**src/rtl/vga_timing_pkg.sv**
```systemverilog
// Shared raster timing constants and the phase enum used by both sync FSMs.
package vga_timing_pkg;

  localparam int COORD_W = 10;

  localparam int H_ACTIVE_D = 640;
  localparam int H_FRONT_D  = 16;
  localparam int H_SYNC_D   = 96;
  localparam int H_BACK_D   = 48;

  localparam int V_ACTIVE_D = 480;
  localparam int V_FRONT_D  = 10;
  localparam int V_SYNC_D   = 2;
  localparam int V_BACK_D   = 33;

  typedef enum logic [1:0] {
    ACT  = 2'd0,
    FP   = 2'd1,
    SYNC = 2'd2,
    BP   = 2'd3
  } phase_t;

  function automatic phase_t next_phase(input phase_t p);
    case (p)
      ACT:     next_phase = FP;
      FP:      next_phase = SYNC;
      SYNC:    next_phase = BP;
      default: next_phase = ACT;
    endcase
  endfunction

endpackage

```
**src/rtl/vga_sync_gen_if.sv**
```systemverilog
// Raster timing bundle handed from the sync generator to the pattern stage.
interface vga_sync_gen_if;

  logic                                HS;
  logic                                VS;
  logic [vga_timing_pkg::COORD_W-1:0]  x;
  logic [vga_timing_pkg::COORD_W-1:0]  y;
  logic                                ACTIVE;
  logic                                PIX_EN;
  logic                                LINE_START;
  logic                                FRAME_START;
  logic [7:0]                          FRAME_CNT;

  modport master (
    output HS, VS, x, y, ACTIVE, PIX_EN, LINE_START, FRAME_START, FRAME_CNT
  );

  modport slave (
    input HS, VS, x, y, ACTIVE, PIX_EN, LINE_START, FRAME_START, FRAME_CNT
  );

endinterface

```
**src/rtl/vga_pix_strobe.sv**
```systemverilog
// Divides CLK by CLK_DIV into a registered one-CLK pixel strobe.
module vga_pix_strobe #(
  parameter int CLK_DIV = 2
) (
  input  logic CLK,
  input  logic RST_N,
  output logic PIX_EN
);

  localparam int CW = (CLK_DIV > 1) ? $clog2(CLK_DIV) : 1;
  localparam logic [CW-1:0] LAST = CW'(CLK_DIV - 1);

  logic [CW-1:0] div_cnt;

  always_ff @(posedge CLK or negedge RST_N) begin
    if (!RST_N) begin
      div_cnt <= '0;
      PIX_EN  <= 1'b0;
    end else begin
      PIX_EN  <= (div_cnt == LAST);
      div_cnt <= (div_cnt == LAST) ? '0 : div_cnt + 1'b1;
    end
  end

endmodule

```
**src/rtl/vga_sync_gen.sv**
```systemverilog
// Raster timing generator: pixel strobe, H/V phase FSMs, position counters and
// registered sync/blanking/marker outputs, all describing the same pixel.
module vga_sync_gen
  import vga_timing_pkg::*;
#(
  parameter int   CLK_DIV  = 2,
  parameter int   H_ACTIVE = H_ACTIVE_D,
  parameter int   H_FRONT  = H_FRONT_D,
  parameter int   H_SYNC   = H_SYNC_D,
  parameter int   H_BACK   = H_BACK_D,
  parameter int   V_ACTIVE = V_ACTIVE_D,
  parameter int   V_FRONT  = V_FRONT_D,
  parameter int   V_SYNC   = V_SYNC_D,
  parameter int   V_BACK   = V_BACK_D,
  parameter logic HS_POL   = 1'b0,
  parameter logic VS_POL   = 1'b0
) (
  input  logic           CLK,
  input  logic           RST_N,
  vga_sync_gen_if.master vga
);

  localparam int H_TOTAL = H_ACTIVE + H_FRONT + H_SYNC + H_BACK;
  localparam int V_TOTAL = V_ACTIVE + V_FRONT + V_SYNC + V_BACK;
  localparam logic [COORD_W-1:0] X_LAST = COORD_W'(H_TOTAL - 1);
  localparam logic [COORD_W-1:0] Y_LAST = COORD_W'(V_TOTAL - 1);

  function automatic logic [COORD_W-1:0] h_len_m1(input phase_t p);
    case (p)
      ACT:     h_len_m1 = COORD_W'(H_ACTIVE - 1);
      FP:      h_len_m1 = COORD_W'(H_FRONT - 1);
      SYNC:    h_len_m1 = COORD_W'(H_SYNC - 1);
      default: h_len_m1 = COORD_W'(H_BACK - 1);
    endcase
  endfunction

  function automatic logic [COORD_W-1:0] v_len_m1(input phase_t p);
    case (p)
      ACT:     v_len_m1 = COORD_W'(V_ACTIVE - 1);
      FP:      v_len_m1 = COORD_W'(V_FRONT - 1);
      SYNC:    v_len_m1 = COORD_W'(V_SYNC - 1);
      default: v_len_m1 = COORD_W'(V_BACK - 1);
    endcase
  endfunction

  logic               pix_en;
  phase_t             h_st, h_nxt, v_st, v_nxt;
  logic [COORD_W-1:0] h_pc, hpc_nxt, v_pc, vpc_nxt;
  logic [COORD_W-1:0] x_p0, x_nxt, y_p0, y_nxt;
  logic               line_step;
  logic               line_nxt, frame_nxt;
  logic               hs_p0, vs_p0, active_p0, line_p0, frame_p0;
  logic [7:0]         fcnt_p0;

  vga_pix_strobe #(.CLK_DIV(CLK_DIV)) u_strobe (
    .CLK    (CLK),
    .RST_N  (RST_N),
    .PIX_EN (pix_en)
  );

  always_comb begin
    h_nxt     = h_st;
    hpc_nxt   = h_pc;
    line_step = 1'b0;
    if (pix_en) begin
      if (h_pc == h_len_m1(h_st)) begin
        h_nxt     = next_phase(h_st);
        hpc_nxt   = '0;
        line_step = (h_st == BP);
      end else begin
        hpc_nxt = h_pc + 1'b1;
      end
    end
  end

  // Vertical FSM only moves on the back-porch-to-active line boundary
  always_comb begin
    v_nxt   = v_st;
    vpc_nxt = v_pc;
    if (line_step) begin
      if (v_pc == v_len_m1(v_st)) begin
        v_nxt   = next_phase(v_st);
        vpc_nxt = '0;
      end else begin
        vpc_nxt = v_pc + 1'b1;
      end
    end
  end

  always_comb begin
    x_nxt     = x_p0;
    y_nxt     = y_p0;
    line_nxt  = 1'b0;
    frame_nxt = 1'b0;
    if (pix_en) begin
      if (x_p0 == X_LAST) begin
        x_nxt    = '0;
        line_nxt = 1'b1;
        if (y_p0 == Y_LAST) begin
          y_nxt     = '0;
          frame_nxt = 1'b1;
        end else begin
          y_nxt = y_p0 + 1'b1;
        end
      end else begin
        x_nxt = x_p0 + 1'b1;
      end
    end
  end

  // Outputs decode the next state so x/y and HS/VS/ACTIVE land together
  always_ff @(posedge CLK or negedge RST_N) begin
    if (!RST_N) begin
      h_st      <= BP;
      h_pc      <= COORD_W'(H_BACK - 1);
      v_st      <= BP;
      v_pc      <= COORD_W'(V_BACK - 1);
      x_p0      <= X_LAST;
      y_p0      <= Y_LAST;
      hs_p0     <= ~HS_POL;
      vs_p0     <= ~VS_POL;
      active_p0 <= 1'b0;
      line_p0   <= 1'b0;
      frame_p0  <= 1'b0;
      fcnt_p0   <= '0;
    end else begin
      h_st      <= h_nxt;
      h_pc      <= hpc_nxt;
      v_st      <= v_nxt;
      v_pc      <= vpc_nxt;
      x_p0      <= x_nxt;
      y_p0      <= y_nxt;
      hs_p0     <= (h_nxt == SYNC) ? HS_POL : ~HS_POL;
      vs_p0     <= (v_nxt == SYNC) ? VS_POL : ~VS_POL;
      active_p0 <= (h_nxt == ACT) && (v_nxt == ACT);
      line_p0   <= line_nxt;
      frame_p0  <= frame_nxt;
      fcnt_p0   <= fcnt_p0 + {7'd0, frame_nxt};
    end
  end

  assign vga.HS          = hs_p0;
  assign vga.VS          = vs_p0;
  assign vga.x           = x_p0;
  assign vga.y           = y_p0;
  assign vga.ACTIVE      = active_p0;
  assign vga.PIX_EN      = pix_en;
  assign vga.LINE_START  = line_p0;
  assign vga.FRAME_START = frame_p0;
  assign vga.FRAME_CNT   = fcnt_p0;

endmodule

```
**src/flat_wrapper.sv**
```systemverilog
// flat-port wrapper written by rule: the top's interface ports become plain ports
module vga_sync_gen_flat import vga_timing_pkg::*;
#(
  parameter int   CLK_DIV  = 2,
  parameter int   H_ACTIVE = H_ACTIVE_D,
  parameter int   H_FRONT  = H_FRONT_D,
  parameter int   H_SYNC   = H_SYNC_D,
  parameter int   H_BACK   = H_BACK_D,
  parameter int   V_ACTIVE = V_ACTIVE_D,
  parameter int   V_FRONT  = V_FRONT_D,
  parameter int   V_SYNC   = V_SYNC_D,
  parameter int   V_BACK   = V_BACK_D,
  parameter logic HS_POL   = 1'b0,
  parameter logic VS_POL   = 1'b0
)
  (CLK, RST_N, vga_HS, vga_VS, vga_x, vga_y, vga_ACTIVE, vga_PIX_EN, vga_LINE_START, vga_FRAME_START, vga_FRAME_CNT);
  vga_sync_gen_if vga_i ();
  input  logic CLK;
  input  logic RST_N;
  output wire logic [$bits(vga_i.HS)-1:0] vga_HS;
  output wire logic [$bits(vga_i.VS)-1:0] vga_VS;
  output wire logic [$bits(vga_i.x)-1:0] vga_x;
  output wire logic [$bits(vga_i.y)-1:0] vga_y;
  output wire logic [$bits(vga_i.ACTIVE)-1:0] vga_ACTIVE;
  output wire logic [$bits(vga_i.PIX_EN)-1:0] vga_PIX_EN;
  output wire logic [$bits(vga_i.LINE_START)-1:0] vga_LINE_START;
  output wire logic [$bits(vga_i.FRAME_START)-1:0] vga_FRAME_START;
  output wire logic [$bits(vga_i.FRAME_CNT)-1:0] vga_FRAME_CNT;
  assign vga_HS = vga_i.HS;
  assign vga_VS = vga_i.VS;
  assign vga_x = vga_i.x;
  assign vga_y = vga_i.y;
  assign vga_ACTIVE = vga_i.ACTIVE;
  assign vga_PIX_EN = vga_i.PIX_EN;
  assign vga_LINE_START = vga_i.LINE_START;
  assign vga_FRAME_START = vga_i.FRAME_START;
  assign vga_FRAME_CNT = vga_i.FRAME_CNT;
  vga_sync_gen #(.CLK_DIV(CLK_DIV), .H_ACTIVE(H_ACTIVE), .H_FRONT(H_FRONT), .H_SYNC(H_SYNC), .H_BACK(H_BACK), .V_ACTIVE(V_ACTIVE), .V_FRONT(V_FRONT), .V_SYNC(V_SYNC), .V_BACK(V_BACK), .HS_POL(HS_POL), .VS_POL(VS_POL)) u_core (.CLK(CLK), .RST_N(RST_N), .vga(vga_i));
endmodule
```
**config.mk**
```make
export PLATFORM = ihp-sg13g2
export DESIGN_NAME = vga_sync_gen_flat
export DESIGN_NICKNAME = d
export VERILOG_FILES = /design/src/rtl/vga_timing_pkg.sv /design/src/rtl/vga_sync_gen_if.sv /design/src/rtl/vga_pix_strobe.sv /design/src/rtl/vga_sync_gen.sv /design/src/flat_wrapper.sv
export SDC_FILE = /design/constraint.sdc
export NUM_CORES = 1
export LEC_CHECK = 0
export ABC_AREA = 1
export BUFFER_PORTS_ARGS = -buffer_cell sg13g2_buf_2
export CAP_MARGIN = 20
export CORE_ASPECT_RATIO = 0.5
export CORE_MARGIN = 17
export CORE_UTILIZATION = 57
export CTS_CLUSTER_DIAMETER = 40
export DETAILED_ROUTE_END_ITERATION = 7
export GPL_ROUTABILITY_DRIVEN = 0
export PLACE_DENSITY = 0.81
export SYNTH_ARGS = -nofsm -noshare
export SYNTH_HDL_FRONTEND = slang
export SYNTH_HIERARCHICAL = 1
export SYNTH_SLANG_ARGS = --single-unit
```
**constraint.sdc**
```tcl
create_clock -name CLK -period 1.9 [get_ports CLK]
set_clock_uncertainty 0.05 [all_clocks]
set_input_delay 0.19 -clock CLK [delete_from_list [all_inputs] [get_ports CLK]]
set_output_delay 0.19 -clock CLK [all_outputs]
set_load 0.1 [all_outputs]
```
==> results of run 1 <==
## cells by family (layout without fill, tap and decap cells)
group / after synthesis / after routing / share of synthesized area [%]
compound gates: 31 / 31 / 5.67
xor+xnor: 26 / 26 / 7.37
buf+inv: 59 / 126 / 6.34
flops: 59 / 59 / 56.4
simple gates: 148 / 148 / 24.2
## registers in the layout (all words and copies together), names as in the netlist
signal / cells
u_core/h_pc: 10
u_core/vga.x: 10
u_core/v_st: 2
u_core/v_pc: 10
u_core/vga.FRAME_START: 1
u_core/vga.ACTIVE: 1
u_core/u_strobe/div_cnt: 1
u_core/vga.HS: 1
u_core/vga.LINE_START: 1
u_core/h_st: 2
u_core/u_strobe/PIX_EN: 1
u_core/vga.FRAME_CNT: 8
u_core/vga.VS: 1
u_core/vga.y: 10
## power by group through the flow
stage	Combinational (µW)	Sequential (µW)	Clock, µW
CTS	21.1	1630	1000
global placement	20.1	1640	0
global route	23.0	1630	1060
detailed placement	21.0	1640	0
finish	20.4	1630	991
floorplan	0.0272	1640	0
## synth_stat cells, drive strengths merged (4+ instances only)
cell type / instances
a21oi: 16
dfrbpq: 59
inv: 59
nand2: 42
nand2b: 5
nand3: 19
nand4: 11
nor2: 43
nor2b: 8
nor3: 12
o21ai: 13
xnor2: 22
xor2: 4
## layout make-up
cell class | count | area [µm²] | share of cell area, %
repair buffers | 45 | 392 | 6.61
clock buffers | 17 | 392 | 6.61
inverters | 59 | 325 | 5.48
flip-flops and latches | 59 | 2890 | 48.7
clock inverters | 5 | 27.2 | 0.459
multi-input cells | 205 | 1910 | 32.1
## metrics by stage
stage,setup slack (ns),hold slack [ns]
2_1_floorplan,0.109,0.152
3_3_place_gp,0.360,0.160
3_5_place_dp,0.300,0.160
4_1_cts,0.258,0.0210
5_1_grt,0.0552,0.0108
6_report,0.267,0.0253
## worst reg2reg max path: stages, from the launching register on
cell      delay [ns]
dfrbpq_1        0.27
nand2b_2        0.10
nor2_2          0.10
nand3_1         0.24
nor2_2          0.11
nand3b_1        0.22
nor2_2          0.13
inv_1           0.09
nor2_1          0.08
nor2_1          0.06
nor2b_1         0.08
## final timing paths
kind | start | end | slack, ns | cells past startpoint
min in group CLK | u_core/u_strobe/div_cnt | u_core/u_strobe/PIX_EN | 0.16 | 0
max in group asynchronous | RST_N | u_core/v_pc[9] | 1.28 | 3
max | u_core/u_strobe/PIX_EN | u_core/vga.ACTIVE | 0.27 | 10
max reg2reg | u_core/u_strobe/PIX_EN | u_core/vga.ACTIVE | 0.27 | 10
min | RST_N | u_core/vga.y[4] | 0.03 | 1
min reg2reg | u_core/u_strobe/div_cnt | u_core/u_strobe/PIX_EN | 0.16 | 0
## layer usage
metal	up-vias	part of all wire [%]	GRT usage [%]	routed length, µm
Metal5	-	0.075	0	6
Metal1	1204	-	-	-
Metal2	1034	55	17.7	4410
Metal4	2	2.4	0.107	193
Metal3	38	43	10.6	3410
==> results.sh, run 1 <==
export IMPL_area_growth_pct=15.8
export IMPL_crit_fanout=7
export IMPL_drive_above_1_share_pct=15.1
export IMPL_tap_cells=0
export IMPL_crit_path_frequent_cell="nor2_2"
export IMPL_rows=17
export IMPL_cts_clk_slew_worst_paths_ns=0.03
export IMPL_vdd_drop_max_uv=9440
export IMPL_path_cells="nand2b_2, nor2_2, nand3_1, nor2_2, nand3b_1, nor2_2, inv_1, nor2_1, nor2_1, nor2b_1"
export IMPL_final_cell_mix="62 x inv_1, 59 x dfrbpq_1, 42 x nand2_1"
export IMPL_drv_slew=0
export IMPL_relSlewSlack_pct=86.6
export IMPL_startpoint_type="flip-flop"
export IMPL_num_vias=2278
export IMPL_wl_um=8020
export IMPL_final_core_util_pct=69.2
export IMPL_status="finished with violations"
export IMPL_drc=0
export IMPL_drt_iter0_markers=88
export IMPL_power_internal_uw=2270
export IMPL_cts_path_max_buffers=2
export IMPL_grt_use_total_pct=6.88
export IMPL_critical_path_required_ns=2.06
export IMPL_synth_seq_cells=59
export IMPL_fp_dieW_um=168
export IMPL_fin_tns_setup_ns=0
export IMPL_max_cap_viol_count=0
export IMPL_end_kind="flip-flop"
export IMPL_finalSetupViolations=0
export IMPL_nFillCells=389
export IMPL_ys_flop_type="dfrbpq_1"
export IMPL_port_buffers=35
export IMPL_ys_top_cells_by_area="dfrbpq_1 56%, xnor2_1 6.2%, inv_1 6.1%, nand2_1 6.0%, nor2_1 5.7%"
export IMPL_p_per_area_nw_per_um2=445
export IMPL_clock_sinks=59
export IMPL_crit_family="simple AND/OR/NAND/NOR gates"
export IMPL_antennaDiodeCount=0
export IMPL_postCtsHoldBufs=0
export IMPL_slowest_delay_ns=0.27
export IMPL_power_uw=2640
export IMPL_hold_viol_final=0
export IMPL_die_area_um2=17000
export IMPL_syn_inst=323
export IMPL_stdcell_count=390
export IMPL_cts_tree="built"
export IMPL_postCtsSetupBuffers=0
export IMPL_synthesis_nets=325
export IMPL_clock_root_buffer="buf_4"
export IMPL_dp_hpwl_um=6140
export IMPL_violations="max-fanout violations"
export IMPL_syn_avg_cell_area_um2=15.9
export IMPL_worstMarginPinSlew_ns=0.336
export IMPL_post_drt_wl_per_cell_um=20.6
export IMPL_p_leak_uw=0.203
export IMPL_dpl_instance_area_um2=5510
export IMPL_antenna_left=0
export IMPL_syn_area_um2=5120
export IMPL_final_area_um2=5930
export IMPL_period_share_pct=85.9
export IMPL_hp_class="input port to async pin"
export IMPL_design_core_area_um2=8570
export IMPL_yosysWarningCount=5
export IMPL_period_needed_ns=1.63
export IMPL_clk_latency_ns=0.32
export IMPL_pwr_share_seq_pct=61.7
export IMPL_synth_top_cell_area_share_pct=56.4
export IMPL_yosysTopAreaCell="dfrbpq_1"
export IMPL_drv_fanout=1
export IMPL_dp_cells=368
export IMPL_nets=389
export IMPL_die_h_um=101
export IMPL_synth_cell_type_count=21
export IMPL_vias_per_cell=5.84
export IMPL_timing_fmax_mhz=612
export IMPL_htree_levels=4
export IMPL_grt_pass1_vias=2272
export IMPL_start_util_pct=59.7
export IMPL_clkPwrFrac_pct=37.6
export IMPL_grt_pass1_wl_um=13600
export IMPL_grt_remaining_overflow=0
export IMPL_cts_resized=0
export IMPL_cts_made_buffers=17
export IMPL_arrival_ns=1.79
export IMPL_power_frac_comb_pct=0.8
export IMPL_swShare_pct=13.9
export IMPL_crit_type="flip-flop to flip-flop"
export IMPL_cp_num_buf_inv=1
export IMPL_rsz0062_at_grt="false"
export IMPL_io_pins=36
export IMPL_dr_pass1_iters=4
export IMPL_yosysSeqAreaShare_pct=56.4
export IMPL_antenna_found_initial=0
export IMPL_slowest_stage="dfrbpq_1"
export IMPL_layout_commonest_cell="inv_1"
export IMPL_switching_power_uw=368
export IMPL_grt_start_max_net_pins=17
Note: power is estimated with default switching activity, not from simulation.
==> inputs of run 2 (changes only) <==
--- a/config.mk
+++ b/config.mk
@@ -10,11 +10,12 @@
 export CAP_MARGIN = 20
 export CORE_ASPECT_RATIO = 0.5
 export CORE_MARGIN = 17
-export CORE_UTILIZATION = 57
+export CORE_UTILIZATION = 59
+export CTS_BUF_LIST = sg13g2_buf_8
 export CTS_CLUSTER_DIAMETER = 40
 export DETAILED_ROUTE_END_ITERATION = 7
 export GPL_ROUTABILITY_DRIVEN = 0
-export PLACE_DENSITY = 0.81
+export PLACE_DENSITY = 0.83
 export SYNTH_ARGS = -nofsm -noshare
 export SYNTH_HDL_FRONTEND = slang
 export SYNTH_HIERARCHICAL = 1
==> run 2 against run 1 <==
Effect of this change:
- the flow still finishes with violations (max-fanout violations)
- worst setup slack got worse by 0.029 ns
- final cell count rose by 0.51%
- critical path depth did not move
- critical endpoint is now u_core/vga.FRAME_CNT[7]
- largest cell class unchanged
==> results.sh, run 2 (synthesis results as in run 1) <==
export IMPL_status="finished with violations"
export IMPL_violations="max-fanout violations"
export IMPL_switching_power_uw=363
export IMPL_postCtsSetupBuffers=0
export IMPL_end_kind="flip-flop"
export IMPL_antenna_left=0
export IMPL_hold_viol_final=0
export IMPL_metal3_length_um=3500
export IMPL_start_util_pct=64.6
export IMPL_startpoint_type="flip-flop"
export IMPL_fp_dieW_um=166
export IMPL_clock_sinks=59
export IMPL_arrival_ns=1.71
export IMPL_drv_fanout=1
export IMPL_grt_use_total_pct=7.23
export IMPL_cts_clk_slew_worst_paths_ns=0.03
export IMPL_clkPwrFrac_pct=37.8
export IMPL_max_cap_viol_count=0
export IMPL_nets=391
export IMPL_rows=16
export IMPL_grt_pass1_vias=2290
export IMPL_timing_fmax_mhz=602
export IMPL_crit_type="flip-flop to flip-flop"
export IMPL_htree_levels=4
export IMPL_wl_um=8240
export IMPL_post_drt_wl_per_cell_um=21.0
export IMPL_final_cell_mix="62 x inv_1, 59 x dfrbpq_1, 42 x nand2_1"
export IMPL_vdd_drop_max_uv=3900
export IMPL_critical_path_required_ns=1.94
export IMPL_io_pins=36
export IMPL_pwr_share_seq_pct=61.5
export IMPL_clock_root_buffer="buf_8"
export IMPL_finalSetupViolations=0
export IMPL_r2r_setup_slack_ns=0.24
export IMPL_antenna_found_initial=0
export IMPL_cts_path_max_buffers=2
export IMPL_drv_slew=0
export IMPL_postCtsHoldBufs=0
export IMPL_port_buffers=35
export IMPL_fin_ws_ns=0.238
export IMPL_fin_tns_setup_ns=0
export IMPL_wl_metal4_um=231
export IMPL_drive_above_1_share_pct=14.8
export IMPL_power_frac_comb_pct=0.8
export IMPL_antennaDiodeCount=0
export IMPL_cts_resized=0
export IMPL_vias_per_cell=5.80
export IMPL_hp_class="input port to async pin"
export IMPL_period_share_pct=87.5
export IMPL_pre_cts_ws_ns=0.258
export IMPL_period_needed_ns=1.66
export IMPL_grt_pass1_wl_um=13600
export IMPL_relSlewSlack_pct=88.1
export IMPL_drt_iter0_markers=106
export IMPL_grt_remaining_overflow=0
export IMPL_p_per_area_nw_per_um2=446
export IMPL_design_core_area_um2=7930
export IMPL_die_area_um2=16600
export IMPL_routedLengthmetal2_um=4510
export IMPL_dp_hpwl_um=6330
export IMPL_power_internal_uw=2290
export IMPL_rsz0062_at_grt="false"
export IMPL_p_leak_uw=0.162
export IMPL_grt_start_max_net_pins=17
export IMPL_worstRegToRegCells=10
export IMPL_worstMarginPinSlew_ns=0.299
export IMPL_clk_latency_ns=0.22
export IMPL_cts_made_buffers=17
export IMPL_drc=0
export IMPL_crit_fanout=6
export IMPL_num_vias=2275
export IMPL_cts_tree="built"
export IMPL_swShare_pct=13.7
export IMPL_dpl_instance_area_um2=5520
export IMPL_tap_cells=0
export IMPL_dr_pass1_iters=4
export IMPL_final_area_um2=5950
export IMPL_layout_commonest_cell="inv_1"
export IMPL_area_growth_pct=16.3
export IMPL_die_h_um=99.9
==> run 2: power by group through the flow <==
stage               combinational (µW)  clock, µW  sequential (µW)
floorplan                       0.0272          0             1640
global placement                  20.1          0             1640
detailed placement                20.9          0             1640
finish                            20.5       1000             1630
global route                      23.2       1070             1630
CTS                               21.0       1010             1630
==> run 2: final cells by class <==
cell class | instances | area [µm²]
Clock buffer | 17 | 401
Multi-Input combinational cell | 205 | 1910
Sequential cell | 59 | 2890
Timing Repair Buffer | 47 | 405
Inverter | 59 | 325
Fill cell | 338 | 1970
Clock inverter | 5 | 27.2
==> run 2: final timing paths <==
| kind | startpoint | endpoint |
|---|---|---|
| worst max-delay path | u_core/u_strobe/PIX_EN | u_core/vga.FRAME_CNT[7] |
| worst min-delay path | RST_N | u_core/vga.x[7] |
| worst max register to register | u_core/u_strobe/PIX_EN | u_core/vga.FRAME_CNT[7] |
| worst min register to register | u_core/u_strobe/div_cnt | u_core/u_strobe/PIX_EN |
| max in group asynchronous | RST_N | u_core/h_st[0] |
| min in group CLK | u_core/u_strobe/div_cnt | u_core/u_strobe/PIX_EN |
==> run 2: metal layers <==
metal	share of wire, %	global-route usage [%]	up-vias
Metal4	2.8	0	0
Metal2	55	18.8	1012
Metal5	0	0	-
Metal3	42	11.3	57
Metal1	-	-	1206
==> run 2: critical path, stage by stage (launching register included) <==
cell and delay, ns:
dfrbpq_1 0.20, inv_1 0.06, nor2_1 0.09, nand2_1 0.07, nor2_1 0.09, nand2_1 0.18, nor2_1 0.16, nand4_1 0.17
nor3_1 0.27, nand4_1 0.14, nand2_1 0.06
==> run 2: metrics by stage <==
stage	total power [µW]	cells	hold WS, ns	utilization, %
2_1_floorplan	1640	323	0.152	-
3_3_place_gp	1660	370	0.159	69.7
3_5_place_dp	1660	370	0.160	69.7
4_1_cts	2670	392	0.146	75.1
5_1_grt	2720	392	0.148	75.1
6_report	2650	392	0.149	75.1
==> inputs of run 3 (changes only) <==
--- a/config.mk
+++ b/config.mk
@@ -18,5 +18,4 @@
 export PLACE_DENSITY = 0.83
 export SYNTH_ARGS = -nofsm -noshare
 export SYNTH_HDL_FRONTEND = slang
-export SYNTH_HIERARCHICAL = 1
 export SYNTH_SLANG_ARGS = --single-unit
==> run 3 against run 2 <==
Effect of this change:
- largest power group unchanged
- final cell count shrank 4.3%
- the flow still finishes with violations (max-fanout violations)
- via count shrank 4.9%
- hold slack lost 0.017 ns
- clock power is essentially flat
- non-clock buffer count grew 5
- die area shrank 1.0%
- global-route usage grew 0.29 points
- highest routed layer unchanged
- design area shrank 0.88%
- count of clock-buffer cells in the layout is the same
- register-to-register slack lost 0.02 ns
- worst setup slack lost 0.023 ns
==> results.sh, run 3 <==
export IMPL_tap_cells=0
export IMPL_end_kind="flip-flop"
export IMPL_ys_top_cells_by_area="dfrbpq_1 57%, xnor2_1 6.3%, nor2_1 5.5%, nand2_1 5.2%, inv_1 4.7%"
export IMPL_p_per_area_nw_per_um2=452
export IMPL_period_share_pct=88.7
export IMPL_pwr_share_seq_pct=61.2
export IMPL_cts_clk_slew_worst_paths_ns=0.03
export IMPL_die_area_um2=16400
export IMPL_grt_pass1_wl_um=13600
export IMPL_drv_slew=0
export IMPL_routedLengthmetal2_um=4760
export IMPL_wl_metal4_um=222
export IMPL_io_pins=36
export IMPL_drc=0
export IMPL_synthesis_nets=306
export IMPL_final_cell_mix="59 x dfrbpq_1, 49 x inv_1, 38 x nor2_1"
export IMPL_drive_above_1_share_pct=16.3
export IMPL_antenna_found_initial=0
export IMPL_cts_path_max_buffers=2
export IMPL_grt_remaining_overflow=0
export IMPL_drt_iter0_markers=137
export IMPL_vdd_drop_max_uv=6320
export IMPL_hold_slack_ns=0.131
export IMPL_power_frac_comb_pct=0.8
export IMPL_clk_latency_ns=0.22
export IMPL_hp_class="input port to async pin"
export IMPL_syn_avg_cell_area_um2=16.6
export IMPL_timing_fmax_mhz=594
export IMPL_arrival_ns=1.72
export IMPL_dr_pass1_iters=4
export IMPL_yosys_top_cells_count="59 x dfrbpq_1, 44 x inv_1, 38 x nor2_1, 36 x nand2_1, 22 x xnor2_1"
export IMPL_final_core_util_pct=75.0
export IMPL_p_leak_uw=0.166
export IMPL_hold_viol_final=0
export IMPL_rows=16
export IMPL_period_needed_ns=1.68
export IMPL_wl_um=8200
export IMPL_drv_fanout=1
export IMPL_num_vias=2164
export IMPL_finalSetupViolations=0
export IMPL_layout_commonest_cell="dfrbpq_1"
export IMPL_grt_pass1_vias=2205
export IMPL_dp_hpwl_um=6200
export IMPL_port_buffers=35
export IMPL_htree_levels=4
export IMPL_vias_per_cell=5.77
export IMPL_syn_inst=304
export IMPL_worstMarginPinSlew_ns=0.229
export IMPL_antennaDiodeCount=0
export IMPL_clock_root_buffer="buf_8"
export IMPL_clkPwrFrac_pct=38.1
export IMPL_metal3_length_um=3220
export IMPL_synth_seq_cells=59
export IMPL_design_core_area_um2=7870
export IMPL_cts_made_buffers=17
export IMPL_die_h_um=99.4
export IMPL_yosysTopAreaCell="dfrbpq_1"
export IMPL_ys_flop_type="dfrbpq_1"
export IMPL_fin_tns_setup_ns=0
export IMPL_antenna_left=0
export IMPL_clock_sinks=59
export IMPL_switching_power_uw=375
export IMPL_startpoint_type="flip-flop"
export IMPL_synth_cell_type_count=24
export IMPL_synth_top_cell_area_share_pct=57.3
export IMPL_yosysWarningCount=1
export IMPL_yosys_cell_count_top_type="dfrbpq_1"
export IMPL_max_cap_viol_count=0
export IMPL_fp_dieW_um=165
export IMPL_cts_tree="built"
export IMPL_syn_area_um2=5050
export IMPL_swShare_pct=14.1
export IMPL_postCtsHoldBufs=0
export IMPL_start_util_pct=64.2
export IMPL_grt_use_total_pct=7.52
export IMPL_power_internal_uw=2290
export IMPL_status="finished with violations"
export IMPL_violations="max-fanout violations"
export IMPL_fin_ws_ns=0.215
export IMPL_relSlewSlack_pct=90.9
export IMPL_crit_fanout=4
export IMPL_grt_start_max_net_pins=17
export IMPL_area_growth_pct=16.9
export IMPL_rsz0062_at_grt="false"
export IMPL_critical_path_required_ns=1.94
export IMPL_post_drt_wl_per_cell_um=21.9
export IMPL_yosysSeqAreaShare_pct=57.3
export IMPL_crit_type="flip-flop to flip-flop"
export IMPL_pre_cts_ws_ns=0.245
export IMPL_nets=374
-- run 3: cell types whose count changed in the layout (fill, tap and decap cells not counted), sizes merged, moves of 4 or more --
| cell | change |
|---|---|
| buf | +5 |
| inv | -14 |
| nand2 | -6 |
| nand3 | -5 |
| nand4 | -7 |
| nor2 | -5 |
| xor2 | +4 |
-- run 3: logic make-up after synthesis --
kind of cell,share of synthesized area (%)
flops,57.3
buf+inv,5.64
simple gates,23.0
compound gates,5.46
xor+xnor,8.63
-- run 3: stage by stage --
step	total power, µW	cell area, µm²	std cells
2_1_floorplan	1640	5050	304
3_3_place_gp	1660	5430	350
3_5_place_dp	1660	5430	350
4_1_cts	2680	5860	372
5_1_grt	2730	5900	375
6_report	2670	5900	375
-- run 3: critical path, cell delays in order, from the launching register on --
cell,delay [ns]
dfrbpq_1,0.21
nor3_2,0.18
nand3_1,0.23
nor2b_2,0.12
nand2_1,0.11
nor2b_2,0.09
nand2_1,0.09
nor2_1,0.10
nand2_1,0.10
nor2_1,0.12
xor2_1,0.14
-- run 3: worst paths after layout --
path	start	to	slack, ns	cells after the start
max reg2reg	u_core.vga.x[0]	u_core.vga.y[8]	0.22	10
min	RST_N	u_core.vga.LINE_START	0.13	1
min in group CLK	u_core.u_strobe.div_cnt	u_core.u_strobe.PIX_EN	0.17	0
max	u_core.vga.x[0]	u_core.vga.y[8]	0.22	10
min reg2reg	u_core.u_strobe.div_cnt	u_core.u_strobe.PIX_EN	0.17	0
max in group asynchronous	RST_N	u_core.v_pc[9]	1.16	3
-- run 3: area by class of cell --
| cell class | instances | area, µm² |
|---|---|---|
| Clock buffer | 17 | 401 |
| Clock inverter | 5 | 27.2 |
| Fill cell | 320 | 1970 |
| Inverter | 45 | 247 |
| Multi-Input combinational cell | 197 | 1890 |
| Sequential cell | 59 | 2890 |
| Timing Repair Buffer | 52 | 441 |
-- run 3: routing by layer --
layer   global-route usage (%)  vias to the layer above  part of all wire (%)
Metal1                       -                     1155                     -
Metal2                    20.8                      953                    58
Metal3                    10.7                       56                    39
Metal4                       0                        0                   2.7
Metal5                       0                        -                     0
-- run 3: repair_timing --
| item | CTS | global route |
|---|---|---|
| setup buffers | 0 | 3 |
| endpoints found under the setup margin | 0 | 6 |
| gates resized for setup | 0 | 3 |
-- run 3: power by group through the flow --
stage          registers, µW  logic [µW]  clock network [µW]
3_5_place_dp            1640        21.0                   0
6_report                1630        20.5                1010
5_1_grt                 1630        23.5                1080
2_1_floorplan           1640      0.0262                   0
4_1_cts                 1630        21.1                1030
3_3_place_gp            1640        20.0                   0
